===== config.mk =====
export PLATFORM = asap7
export DESIGN_NAME = mem_arbiter_flat
export DESIGN_NICKNAME = d
export VERILOG_FILES = /design/src/rtl/mem_arbiter_if.sv /design/src/rtl/mem_arbiter.sv /design/src/flat_wrapper.sv
export SDC_FILE = /design/constraint.sdc
export NUM_CORES = 1
export LEC_CHECK = 0
export ABC_AREA = 0
export BUFFER_PORTS_ARGS = -buffer_cell BUFx2_ASAP7_75t_R
export CAP_MARGIN = 20
export CORE_AREA = 1.2 1.2 8.6 8.8
export CORNER = TC
export DETAILED_ROUTE_END_ITERATION = 8
export DIE_AREA = 0 0 9.8 10
export PLACE_DENSITY = 0.88
export SETUP_SLACK_MARGIN = 20.0
export SYNTH_ARGS = -nofsm -noshare
export SYNTH_HDL_FRONTEND = slang
export SYNTH_SLANG_ARGS = --single-unit

===== constraint.sdc =====
# times in ps, capacitances in fF
create_clock -name clk -period 355 [get_ports clk]
set_input_delay 35.5 -clock clk [delete_from_list [all_inputs] [get_ports clk]]
set_output_delay 35.5 -clock clk [all_outputs]
set_load 0.5 [all_outputs]

===== src/rtl/mem_arbiter_if.sv =====
// Bundles the I/D requester, memory and fill-return signals of mem_arbiter.
// slave = arbiter side, master = requesters plus memory.
interface mem_arbiter_if #(
  parameter int CNT_W = 3
);
  logic             i_req;
  logic [15:0]      i_addr;
  logic             d_req;
  logic             d_we;
  logic [15:0]      d_addr;
  logic [15:0]      d_wdata;
  logic             mem_en;
  logic             mem_wr;
  logic [15:0]      mem_addr;
  logic [15:0]      mem_wdata;
  logic [15:0]      mem_rdata;
  logic             mem_rvalid;
  logic [15:0]      fill_data;
  logic [CNT_W-1:0] fill_idx;
  logic             fill_i_valid;
  logic             fill_d_valid;
  logic             i_done;
  logic             d_done;
  logic             busy;

  modport slave (
    input  i_req, i_addr, d_req, d_we, d_addr, d_wdata, mem_rdata, mem_rvalid,
    output mem_en, mem_wr, mem_addr, mem_wdata, fill_data, fill_idx,
           fill_i_valid, fill_d_valid, i_done, d_done, busy
  );

  modport master (
    output i_req, i_addr, d_req, d_we, d_addr, d_wdata, mem_rdata, mem_rvalid,
    input  mem_en, mem_wr, mem_addr, mem_wdata, fill_data, fill_idx,
           fill_i_valid, fill_d_valid, i_done, d_done, busy
  );
endinterface


===== src/rtl/mem_arbiter.sv =====
// Serialises I/D block fills and D write-throughs onto one pipelined memory; first mem_en one cycle after a request.
// No backpressure: one address issued per cycle, every mem_rvalid is taken; ARB_ROUND_ROBIN_EN alternates simultaneous grants.
module mem_arbiter #(
  parameter int WORDS_PER_BLOCK = 8,
  parameter int CNT_W           = 3
) (
  input  logic         clk,
  input  logic         rst_n,
  mem_arbiter_if.slave bus
);
  typedef enum logic [1:0] {
    IDLE    = 2'd0,
    I_FILL  = 2'd1,
    D_FILL  = 2'd2,
    D_WRITE = 2'd3
  } state_e;

  localparam logic [15:0]      BLK_MASK = 16'(2 * WORDS_PER_BLOCK - 1);
  localparam logic [CNT_W-1:0] LAST_IDX = CNT_W'(WORDS_PER_BLOCK - 1);

  state_e           state_q, state_d;
  logic [CNT_W:0]   issue_cnt_q, issue_cnt_d;
  logic [CNT_W-1:0] ret_cnt_q, ret_cnt_d;
  logic [15:0]      base_q, base_d;
  logic             fill_st, issuing, ret_vld, last_ret;
  logic             grant_d, grant_i;
`ifdef ARB_ROUND_ROBIN_EN
  logic             rr_last_q, rr_last_d;
`endif

  // issue_cnt top bit set means all WORDS_PER_BLOCK addresses are out
  assign fill_st  = (state_q == I_FILL) || (state_q == D_FILL);
  assign issuing  = fill_st && !issue_cnt_q[CNT_W];
  assign ret_vld  = fill_st && bus.mem_rvalid;
  assign last_ret = ret_vld && (ret_cnt_q == LAST_IDX);

  always_comb begin
    grant_d = bus.d_req;
    grant_i = bus.i_req && !bus.d_req;
`ifdef ARB_ROUND_ROBIN_EN
    // rr_last_q: 0 = I granted last, 1 = D granted last
    if (bus.d_req && bus.i_req) begin
      grant_d = !rr_last_q;
      grant_i = rr_last_q;
    end
`endif
  end

  always_comb begin
    state_d     = state_q;
    issue_cnt_d = issue_cnt_q;
    ret_cnt_d   = ret_cnt_q;
    base_d      = base_q;
`ifdef ARB_ROUND_ROBIN_EN
    rr_last_d   = rr_last_q;
`endif
    case (state_q)
      IDLE: begin
        issue_cnt_d = '0;
        ret_cnt_d   = '0;
        if (grant_d) begin
          state_d = bus.d_we ? D_WRITE : D_FILL;
          if (!bus.d_we) base_d = bus.d_addr & ~BLK_MASK;
`ifdef ARB_ROUND_ROBIN_EN
          rr_last_d = 1'b1;
`endif
        end else if (grant_i) begin
          state_d = I_FILL;
          base_d  = bus.i_addr & ~BLK_MASK;
`ifdef ARB_ROUND_ROBIN_EN
          rr_last_d = 1'b0;
`endif
        end
      end
      I_FILL, D_FILL: begin
        if (issuing) issue_cnt_d = issue_cnt_q + 1'b1;
        if (last_ret) state_d = IDLE;
        else if (ret_vld) ret_cnt_d = ret_cnt_q + 1'b1;
      end
      D_WRITE: state_d = IDLE;
      default: state_d = IDLE;
    endcase
  end

  always_comb begin
    bus.mem_en       = issuing || (state_q == D_WRITE);
    bus.mem_wr       = (state_q == D_WRITE);
    bus.mem_addr     = 16'h0000;
    bus.mem_wdata    = 16'h0000;
    bus.fill_data    = 16'h0000;
    bus.fill_idx     = '0;
    bus.fill_i_valid = ret_vld && (state_q == I_FILL);
    bus.fill_d_valid = ret_vld && (state_q == D_FILL);
    bus.i_done       = last_ret && (state_q == I_FILL);
    bus.d_done       = (last_ret && (state_q == D_FILL)) || (state_q == D_WRITE);
    bus.busy         = (state_q != IDLE);
    if (state_q == D_WRITE) begin
      bus.mem_addr  = bus.d_addr;
      bus.mem_wdata = bus.d_wdata;
    end else if (issuing) begin
      bus.mem_addr = base_q + 16'({issue_cnt_q, 1'b0});
    end
    if (ret_vld) begin
      bus.fill_data = bus.mem_rdata;
      bus.fill_idx  = ret_cnt_q;
    end
  end

  always_ff @(posedge clk) begin
    if (!rst_n) begin
      state_q     <= IDLE;
      issue_cnt_q <= '0;
      ret_cnt_q   <= '0;
      base_q      <= 16'h0000;
`ifdef ARB_ROUND_ROBIN_EN
      rr_last_q   <= 1'b0;
`endif
    end else begin
      state_q     <= state_d;
      issue_cnt_q <= issue_cnt_d;
      ret_cnt_q   <= ret_cnt_d;
      base_q      <= base_d;
`ifdef ARB_ROUND_ROBIN_EN
      rr_last_q   <= rr_last_d;
`endif
    end
  end
endmodule


===== src/flat_wrapper.sv =====
// flat-port wrapper written by rule: the top's interface ports become plain ports
module mem_arbiter_flat 
#(
  parameter int WORDS_PER_BLOCK = 8,
  parameter int CNT_W           = 3
)
  (clk, rst_n, bus_i_req, bus_i_addr, bus_d_req, bus_d_we, bus_d_addr, bus_d_wdata, bus_mem_rdata, bus_mem_rvalid, bus_mem_en, bus_mem_wr, bus_mem_addr, bus_mem_wdata, bus_fill_data, bus_fill_idx, bus_fill_i_valid, bus_fill_d_valid, bus_i_done, bus_d_done, bus_busy);
  mem_arbiter_if #(.CNT_W(CNT_W)) bus_i ();
  input  logic clk;
  input  logic rst_n;
  input wire logic [$bits(bus_i.i_req)-1:0] bus_i_req;
  input wire logic [$bits(bus_i.i_addr)-1:0] bus_i_addr;
  input wire logic [$bits(bus_i.d_req)-1:0] bus_d_req;
  input wire logic [$bits(bus_i.d_we)-1:0] bus_d_we;
  input wire logic [$bits(bus_i.d_addr)-1:0] bus_d_addr;
  input wire logic [$bits(bus_i.d_wdata)-1:0] bus_d_wdata;
  input wire logic [$bits(bus_i.mem_rdata)-1:0] bus_mem_rdata;
  input wire logic [$bits(bus_i.mem_rvalid)-1:0] bus_mem_rvalid;
  output wire logic [$bits(bus_i.mem_en)-1:0] bus_mem_en;
  output wire logic [$bits(bus_i.mem_wr)-1:0] bus_mem_wr;
  output wire logic [$bits(bus_i.mem_addr)-1:0] bus_mem_addr;
  output wire logic [$bits(bus_i.mem_wdata)-1:0] bus_mem_wdata;
  output wire logic [$bits(bus_i.fill_data)-1:0] bus_fill_data;
  output wire logic [$bits(bus_i.fill_idx)-1:0] bus_fill_idx;
  output wire logic [$bits(bus_i.fill_i_valid)-1:0] bus_fill_i_valid;
  output wire logic [$bits(bus_i.fill_d_valid)-1:0] bus_fill_d_valid;
  output wire logic [$bits(bus_i.i_done)-1:0] bus_i_done;
  output wire logic [$bits(bus_i.d_done)-1:0] bus_d_done;
  output wire logic [$bits(bus_i.busy)-1:0] bus_busy;
  assign bus_i.i_req = bus_i_req;
  assign bus_i.i_addr = bus_i_addr;
  assign bus_i.d_req = bus_d_req;
  assign bus_i.d_we = bus_d_we;
  assign bus_i.d_addr = bus_d_addr;
  assign bus_i.d_wdata = bus_d_wdata;
  assign bus_i.mem_rdata = bus_mem_rdata;
  assign bus_i.mem_rvalid = bus_mem_rvalid;
  assign bus_mem_en = bus_i.mem_en;
  assign bus_mem_wr = bus_i.mem_wr;
  assign bus_mem_addr = bus_i.mem_addr;
  assign bus_mem_wdata = bus_i.mem_wdata;
  assign bus_fill_data = bus_i.fill_data;
  assign bus_fill_idx = bus_i.fill_idx;
  assign bus_fill_i_valid = bus_i.fill_i_valid;
  assign bus_fill_d_valid = bus_i.fill_d_valid;
  assign bus_i_done = bus_i.i_done;
  assign bus_d_done = bus_i.d_done;
  assign bus_busy = bus_i.busy;
  mem_arbiter #(.WORDS_PER_BLOCK(WORDS_PER_BLOCK), .CNT_W(CNT_W)) u_core (.clk(clk), .rst_n(rst_n), .bus(bus_i));
endmodule

======== After elaboration in Yosys (flattened, before gate mapping) ========
Cells that the tools add are included.
word-level totals
  register bits after elaboration ......... 25
  bits of input ports ..................... 70
  output and inout bits ................... 58
  word-level logic and storage cells ...... 57
operators by class
  add/sub/neg operators ................... 3
  eq/ne operators ......................... 10
  multiplexer cells ....................... 18
  reductions and logical operators ........ 22
operators with widths
  kind                   number
  $mux W16               7
  $add A16 B5 Y16        1
  $mux W3                3
  $logic_and A1 B1 Y1    8
  $pmux W4 S2            1
  $mux W2                3
  $ne A2 B1 Y1 const B   3
  $pmux W2 S3            1
  $pmux W3 S2            1
  $reduce_and A3 Y1      2
  $reduce_bool A2 Y1     3
  $add A4 B1 Y4 const B  1
  $eq A2 B2 Y1 const B   2
  $mux W4                1
  $ne A2 B2 Y1 const B   2
  $reduce_and A2 Y1      2
  $add A3 B1 Y3 const B  1
  $eq A3 B3 Y1 const B   1
  $logic_or A1 B1 Y1     3
  $ne A3 B2 Y1 const B   1
  $eq A2 B1 Y1 const B   1
  $logic_not A1 Y1       2
  $logic_not A2 Y1       1
  $reduce_or A2 Y1       1
  $mux W1                1

======== Longest topological paths before layout ========
Gate-level depths: netlist of the first run.
  depth in word-level cells ............... 6
  depth in mapped cells ................... 5

======== Worst setup path after synthesis of the first run ========
No wires, ideal clock.
  kind .................................... register to output
  start ................................... register u_core.state_q[0]
  end ..................................... output bus_mem_addr[10]
  arrival ................................. 186.7 ps
  path slack .............................. 132.8 ps
  stages on the path, launching flop included .. 5
  cells stage by stage .................... DFFHQNx1 BUFx6f XOR2x1 BUFx2 AO32x1
between the ends
  cells in the longest elaborated chain, start to end .. 5
  elaborated cells on any way between the ends .. 7
ends and longest elaborated chain
  item                                                 line                text
  start: declaration                                   mem_arbiter.sv:21   state_e state_q, state_d;
  start signal: assignment                             mem_arbiter.sv:119  state_q <= state_d;
  $eq A2 B1 Y1 / $eq A2 B2 Y1 (equally long branches)  mem_arbiter.sv:32   assign fill_st = (state_q == I_FILL) || (state_q == D_FILL);
  $logic_or A1 B1 Y1                                   mem_arbiter.sv:32
  $logic_and A1 B1 Y1                                  mem_arbiter.sv:33   assign issuing = fill_st && !issue_cnt_q[CNT_W];
  $mux W16                                             mem_arbiter.sv:100  end else if (issuing) begin
  $mux W16 *                                           mem_arbiter.sv:97   if (state_q == D_WRITE) begin
  end: declaration                                     flat_wrapper.sv:21  output wire logic [$bits(bus_i.mem_addr)-1:0] bus_mem_addr;
Every way passes the cells marked *; elsewhere a longest branch is shown, timed or not.

======== Worst setup path in the final report of the first run ========
  start ................................... register u_core.state_q[1]
  end ..................................... output bus_fill_idx[0]
between the ends
  cells in the longest elaborated chain, start to end .. 4
  elaborated cells on any way between the ends .. 5
ends and longest elaborated chain
  item                                                 line                text
  $eq A2 B1 Y1 / $eq A2 B2 Y1 (equally long branches)  mem_arbiter.sv:32
  $logic_or A1 B1 Y1 *                                 mem_arbiter.sv:32
  $logic_and A1 B1 Y1 *                                mem_arbiter.sv:34   assign ret_vld = fill_st && bus.mem_rvalid;
  $mux W3 *                                            mem_arbiter.sv:103  if (ret_vld) begin
  end: declaration                                     flat_wrapper.sv:24  output wire logic [$bits(bus_i.fill_idx)-1:0] bus_fill_idx;
Marks and branches as above.

==> summary.md, run 1 <==
| Metric | Value |
|---|---|
| Biggest area contributors in the synthesized netlist | DFFHQNx1 25%, AND2x2 11%, AO211x2 11%, AND3x1 8.1%, AO32x1 7.0% |
| Total routing usage reported by global routing | 8.64% |
| Root Driver | BUFx2 |
| Status | completed |
| Hold Path Cell Cnt | 2 |
| Mean area per synthesized cell | 0.121 um2 |
| Height of the chip | 10 um |
| Arrival time of data at the critical path endpoint | 287 ps |
| Leak Pwr | 32.4 nW |
| Area share of fa/ha/maj cells after synthesis | 0.526% |
| Area of the die | 98.0 um2 |
| Clock transition time at the flip-flop clock pins of the worst setup and hold paths | 39 ps |
| Type of the setup path with the least slack | flip-flop to output port |
| Share of total power in sequential cells | 38.3% |
| Final TNS setup | 0 ps |
| # hold bufs at CTS | 0 |
| Fin nets | 391 |
| Number of cell instances on the worst register-to-register path | 5 |
| FF+latch count, synth | 21 |
| H-tree levels | 1 |
| Largest buffer count on any clock path | 2 |
| Detailed Routing Iterations Pass 1 | 4 |
| Remaining antenna violation count after routing | 0 |
| Synthesis-to-layout area growth | 39.1% |
| Simple-gate area share of the yosys netlist | 28.6% |
| Max-slew headroom at the worst pin | 52.7% |
| Total CTS buffers | 3 |
| Initial standard-cell utilization of the core | 46.6% |
| Post-synthesis share of cell area spent on xor and xnor gates | 1.34% |
| Post-cts resize count | 0 |
| Finished Layout Cells | 374 |
| Global-route wire length before repair | 1.11 mm |
| Number of placed instances with taps included | 369 |
| Largest fanout on the critical path | 19 |
| Hold/Removal Path Class | input pin to flip-flop |
| Setup repair after global routing missed its margin | true |
| Finished Core Util | 64.8% |
| Number of distinct library cells after synthesis | 29 |
| Setup clock skew after layout | 4.08 ps |
| Most repeated cell in the gate-level netlist after synthesis | AND2x2 |
| Count of mapped cells out of synthesis | 206 |
| Cell type with the highest aggregate area in the netlist | DFFHQNx1 |
| Slowest stage delay, CP | 93 ps |
| Layout filler cell count | 305 |
| Dominant synthesized flop cell | DFFHQNx1 |
| IR drop worst, VDD | 2.64 mV |
| I/O pin total | 128 |
| Total chip power | 0.226 mW |
| Number of I/O port buffers | 123 |
| DRC violations left | 0 |
| Total M4 wirelength after detailed routing | 69 um |
| Clock period minus worst slack | 322 ps |
| Area share of the largest cell type after synthesis | 24.5% |
| Worst Max-Slew Pin Slew | 152 ps |
| Reg-to-reg startpoint | u_core.state_q[1] |
| Net Sw Frac | 32.5% |
| Count of warnings emitted by yosys | 1 |
| Compound-cell area share of the yosys netlist | 34.2% |
| Design internal power | 0.152 mW |
| Number of diodes | 0 |
| Cells along the critical path | XOR2x1 -> BUFx3 -> NAND2x1 -> NOR2x1 -> BUFx2 |
| Final setup violation count | 0 |
| Max Transition Viols Final | 0 |
| Switching power | 0.0734 mW |
| Combinational family with the most area after synthesis | compound AO/OA/AOI/OAI gates |
| Sequential element share of the synthesized area | 24.5% |
| Share of power burned in combinational logic | 42.5% |
| CP max-delay cell | DFFHQNx2 |
| Type of destination of the critical path | output port |
| Worst Setup Start Kind | flip-flop |
| Number of sinks driven by the clock tree | 21 |
| Vias in the first global route | 2421 |
| DR vias | 2452 |
| Clock Latency Late Sink | 49 ps |
| Post-Syn Area | 24.9 um2 |
| Routed wire length per instance | 1.92 um |
| Maximum number of pins on one net before global-route repair | 37 |
| Via density per instance | 6.56 |
| Clock group share of total power | 19.2% |
| Number of hold violations in the final report | 0 |
| Share of final-layout standard cells stronger than drive strength 1 | 62.5% |
| Total grt overflow | 0 |
| Cell area power density | 6510 nW/um2 |
| Gp weighted congestion | 0.534 |
| Crit path from | u_core.state_q[1] |
| Routed M2 length | 232 um |
| Leading post-synthesis cells by instance count | 32 x AND2x2, 23 x AND3x1, 21 x DFFHQNx1 |
| Worst Hold Launch | rst_n |
| Highest clock rate | 3100 MHz |
| Final routed wirelength across all metal layers | 717 um |
| Core box area | 53.5 um2 |
| Net count of the mapped netlist | 276 |
| Max-capacitance violation count | 0 |
| M3 layer wire length in the routed design | 328 um |
| CP required | 320 ps |
| Share of flip-flops with an asynchronous set or reset after synthesis | 0% |
| Die width | 9.80 um |
| Core Rows | 27 |
| Setup repair bufs after CTS | 0 |
| TritonCTS clock tree | built |
| Initial DRC count | 80 |
| Final worst path period share | 90.8% |
| Half-perimeter wire length after detailed placement | 561 um |
## state kept, by name (all words and copies together) (netlist names)
name / flops
u_core.issue_cnt_q: 4
u_core.ret_cnt_q: 3
u_core.state_q: 2
u_core.base_q: 12
## kinds of logic (layout without fill, tap and decap cells)
group	Yosys count	count (layout)
XOR/XNOR	2	2
AND/OR/NAND/NOR	78	79
adder cells (fa/ha/maj)	1	1
buffers and inverters	39	152
flip-flops	21	21
AO/OA/AOI/OAI	65	65
## through the flow
step | setup WS (ps) | instance area, um2 | hold WS [ps]
6_report | 32.7 | 34.7 | 23.9
5_1_grt | 19.4 | 34.7 | 23.4
4_1_cts | 29.2 | 34.6 | 21.9
3_5_place_dp | 90.4 | 34.2 | 62.8
3_3_place_gp | 92.0 | 34.2 | 62.7
2_1_floorplan | 133 | 24.9 | 50.8
## cells in the final DEF (no fill, tap or decap)
cell,instances
AOI22x1,1
OA21x2,3
AO32x1,15
NOR2x1,9
AND4x1,2
OAI21x1,2
INVx4,1
NOR2x2,1
BUFx2,126
DFFHQNx1,19
AO21x1,15
XNOR2x2,1
BUFx3,5
MAJx2,1
NOR3x1,1
AND2x2,32
OR3x1,3
AOI21x1,4
XOR2x1,1
BUFx10,1
INVx1,19
OR2x6,1
NAND2x2,1
DFFHQNx2,2
OA211x2,13
AO211x2,12
NAND2x1,5
OR4x1,1
AND3x1,23
## critical path, delay by kind of cell (launching register included)
family	cells	cell delay (ps)
xor+xnor	1	38
flops	1	93
buf+inv	2	59
simple gates	2	46
## path summary, 6_finish.rpt
check                   endpoint  slack, ps
min          u_core.ret_cnt_q[0]         24
max reg2reg    u_core.base_q[14]         90
max              bus_fill_idx[0]         33
min reg2reg  u_core.ret_cnt_q[2]         61
## power groups by stage
stage	clock network, mW	logic (mW)	registers (mW)
2_1_floorplan	0	0.0682	0.0866
3_3_place_gp	0	0.0949	0.0887
3_5_place_dp	0	0.0961	0.0890
4_1_cts	0.0433	0.0964	0.0858
5_1_grt	0.0455	0.101	0.0870
6_report	0.0433	0.0961	0.0865
## area by class of cell
| type | count | area, um2 | area share [%] |
|---|---|---|---|
| Tap cell | 54 | 1.57 | 4.54 |
| Clock buffer | 4 | 0.423 | 1.22 |
| Inverter | 20 | 0.919 | 2.65 |
| Sequential cell | 21 | 6.15 | 17.7 |
| Multi-Input combinational cell | 147 | 16.2 | 46.8 |
| Timing Repair Buffer | 128 | 9.40 | 27.1 |
## per-layer routing
layer	vias to the layer above	part of all wire [%]	global-route usage, %
M7	-	0	0
M6	0	0	0
M5	0	12	5.76
M4	97	9.6	2.94
M3	196	46	16.7
M2	1199	32	16.9
M1	960	-	-
(Power assumes the default switching activity.)
==> run 2: changes to the inputs <==
CORE_AREA = 1.2 1.2 8.9 9.1   (was 1.2 1.2 8.6 8.8)
DIE_AREA = 0 0 10.1 10.3   (was 0 0 9.8 10)
PLACE_DENSITY = 0.83   (was 0.88)
SETUP_SLACK_MARGIN = unset   (was 20.0)
clock period = 360 ps   (was 355 ps; I/O delays follow)
==> run 2 against run 1 <==
  * Critical path depth stayed put
  * Worst hold slack better by 0.38 ps
  * Global-route usage is 0.99 points lower
  * Setup slack worse by 15 ps
  * Final area hardly changed
  * Flip-flop and latch count stayed put
  * Combinational power is 3.1% lower
  * Clock-buffer cell count stayed put
  * Wire length is 0.98% lower
  * Sequential power is 0.6% lower
  * Critical path type unchanged
==> summary.md, run 2 (synthesis results as in run 1) <==
| Metric | Value |
|---|---|
| Initial DRC count | 43 (-46%) |
| Most flop-heavy register | u_core.base_q |
| Leak Pwr | 32.2 nW (-0.59%) |
| Worst Setup Start Kind | flip-flop |
| Number of hold violations in the final report | 0 (unchanged) |
| Setup clock skew after layout | 2.58 ps (-1.50 ps) |
| Max-capacitance violation count | 0 (unchanged) |
| Share of final-layout standard cells stronger than drive strength 1 | 61.9% (-0.55 points) |
| Detailed Routing Iterations Pass 1 | 2 (-2) |
| Total grt overflow | 0 (unchanged) |
| Clock Latency Late Sink | 47 ps (-2 ps) |
| Slowest stage delay, CP | 111 ps (+19 ps) |
| Max Transition Viols Final | 0 (unchanged) |
| DR vias | 2424 (-1.1%) |
| Finished Layout Cells | 374 (unchanged) |
| Number of diodes | 0 (unchanged) |
| Cell area power density | 6390 nW/um2 (-1.9%) |
| Core Rows | 28 (+3.7%) |
| Number of I/O port buffers | 123 (unchanged) |
| Most frequent standard cell in the layout excluding fill and tap cells | BUFx2 |
| Worst Hold Launch | rst_n |
| Worst path top cell family by delay | flip-flops |
| Status | completed |
| Arrival time of data at the critical path endpoint | 307 ps (+20 ps) |
| Final worst path period share | 95.2% |
| Clock transition time at the flip-flop clock pins of the worst setup and hold paths | 36 ps (-2 ps) |
| Largest buffer count on any clock path | 2 (unchanged) |
| Maximum number of pins on one net before global-route repair | 37 (unchanged) |
| Die width | 10.1 um (+3.1%) |
| Final setup violation count | 0 (unchanged) |
| IR drop worst, VDD | 1.82 mV (-31%) |
| Pre-CTS setup slack | 67.7 ps (-22.7 ps) |
| Max-slew headroom at the worst pin | 52.5% (-0.14 points) |
| Reg-to-reg startpoint | u_core.state_q[0] |
| Worst Max-Slew Pin Slew | 152 ps (+0.453 ps) |
| Area of the die | 104 um2 (+6.2%) |
| Total CTS buffers | 3 (unchanged) |
| I/O pin total | 128 (unchanged) |
| Type of destination of the critical path | output port |
| CP required | 324 ps (+5 ps) |
| Synthesis-to-layout area growth | 39.0% (about the same) |
| Hold/Removal Path Class | input pin to flip-flop |
| Half-perimeter wire length after detailed placement | 561 um (-0.14%) |
| Core box area | 57.6 um2 (+7.5%) |
| Remaining antenna violation count after routing | 0 (unchanged) |
| Largest registers | u_core.base_q: 12 flops, u_core.issue_cnt_q: 4 flops, u_core.ret_cnt_q: 3 flops |
| Largest fanout on the critical path | 35 (+16) |
| Max FFs per register | 12 (unchanged) |
| Final routed wirelength across all metal layers | 710 um (-0.98%) |
| Buffers & Inverters on Critical Path | 2 (unchanged) |
| Height of the chip | 10.3 um (+3.0%) |
| TritonCTS clock tree | built |
| Cells along the critical path | XOR2x1 -> BUFx6f -> NAND2x1 -> NOR2x1 -> BUFx2 |
| Layout filler cell count | 304 (-0.33%) |
| Total routing usage reported by global routing | 7.64% (-0.99 points) |
| Clock period minus worst slack | 343 ps |
| Most used cells in the layout excluding fill and tap cells | 126 x BUFx2, 32 x AND2x2, 23 x AND3x1, 21 x DFFHQNx1, 19 x INVx1 |
| Via density per instance | 6.48 (-1.1%) |
| Highest clock rate | 2920 MHz |
| Type of the setup path with the least slack | flip-flop to output port |
| Global-route wire length before repair | 1.06 mm (-4.8%) |
| Gp weighted congestion | 0.507 (-5.0%) |
| Setup repair after global routing missed its margin | false |
| Crit path from | u_core.state_q[0] |
| CP max-delay cell | DFFHQNx1 |
| Routed wire length per instance | 1.90 um (-0.98%) |
| Number of sinks driven by the clock tree | 21 (unchanged) |
| Initial standard-cell utilization of the core | 43.3% (-3.3 points) |
| Root Driver | BUFx2 |
| Total chip power | 0.221 mW (-2.0%) |
| Finished Core Util | 60.2% (-4.6 points) |
| Number of placed instances with taps included | 369 (unchanged) |
| Post-route worst setup slack | 17.4 ps (-15.3 ps) |
| Final TNS setup | 0 ps (unchanged) |
| H-tree levels | 1 (unchanged) |
| Vias in the first global route | 2226 (-8.1%) |
| Fin nets | 389 (-0.51%) |
| DRC violations left | 0 (unchanged) |
==> run 2: cell types whose count changed in the layout (fill, tap and decap cells not counted) <==
cell      previous run  this run
BUFx3                5         2
BUFx6f               0         1
DFFHQNx2             2         0
DFFHQNx1            19        21
NOR2x1               9         8
NOR2x2               1         2
==> run 2: metrics by stage <==
step                area [um2]  hold slack, ps
floorplan                 24.9            51.3
CTS                       34.5            23.4
global placement          34.1            62.2
finish                    34.7            24.3
global route              34.7            23.8
detailed placement        34.1            62.7
==> run 2: layer usage <==
| metal | global-route usage [%] | vias to the layer above | wire (um) |
|---|---|---|---|
| M6 | 0 | 0 | 0 |
| M7 | 0 | - | 0 |
| M1 | - | 957 | - |
| M5 | 3.19 | 0 | 36 |
| M2 | 18.5 | 1238 | 288 |
| M3 | 12.9 | 192 | 276 |
| M4 | 3.05 | 37 | 109 |
==> run 2: final cells by class <==
| class | instances | area, um2 | share of cell area, % |
|---|---|---|---|
| Sequential cell | 21 | 6.12 | 17.7 |
| Timing Repair Buffer | 126 | 9.29 | 26.8 |
| Clock buffer | 4 | 0.423 | 1.22 |
| Multi-Input combinational cell | 147 | 16.3 | 47.0 |
| Inverter | 20 | 0.919 | 2.65 |
| Tap cell | 56 | 1.63 | 4.71 |
==> run 2: path summary, 6_finish.rpt <==
check | slack (ps) | endpoint | depth (start not counted)
setup / recovery | 17 | bus_fill_idx[0] | 5
hold / removal | 24 | u_core.issue_cnt_q[1] | 2
setup reg to reg | 64 | u_core.base_q[5] | 4
hold reg to reg | 62 | u_core.ret_cnt_q[2] | 1
==> run 2: timing repair <==
| item | CTS | global route |
|---|---|---|
| resized for setup | 0 | 1 |
| setup buffers | 0 | 0 |
| setup endpoints to repair | 0 | 8 |
| hold buffers | 0 | 0 |
==> run 2: power by group <==
part           total (mW)  internal [mW]  switching [mW]
sequential         0.0860         0.0786         0.00742
combinational      0.0931         0.0509          0.0422
clock              0.0423         0.0203          0.0221
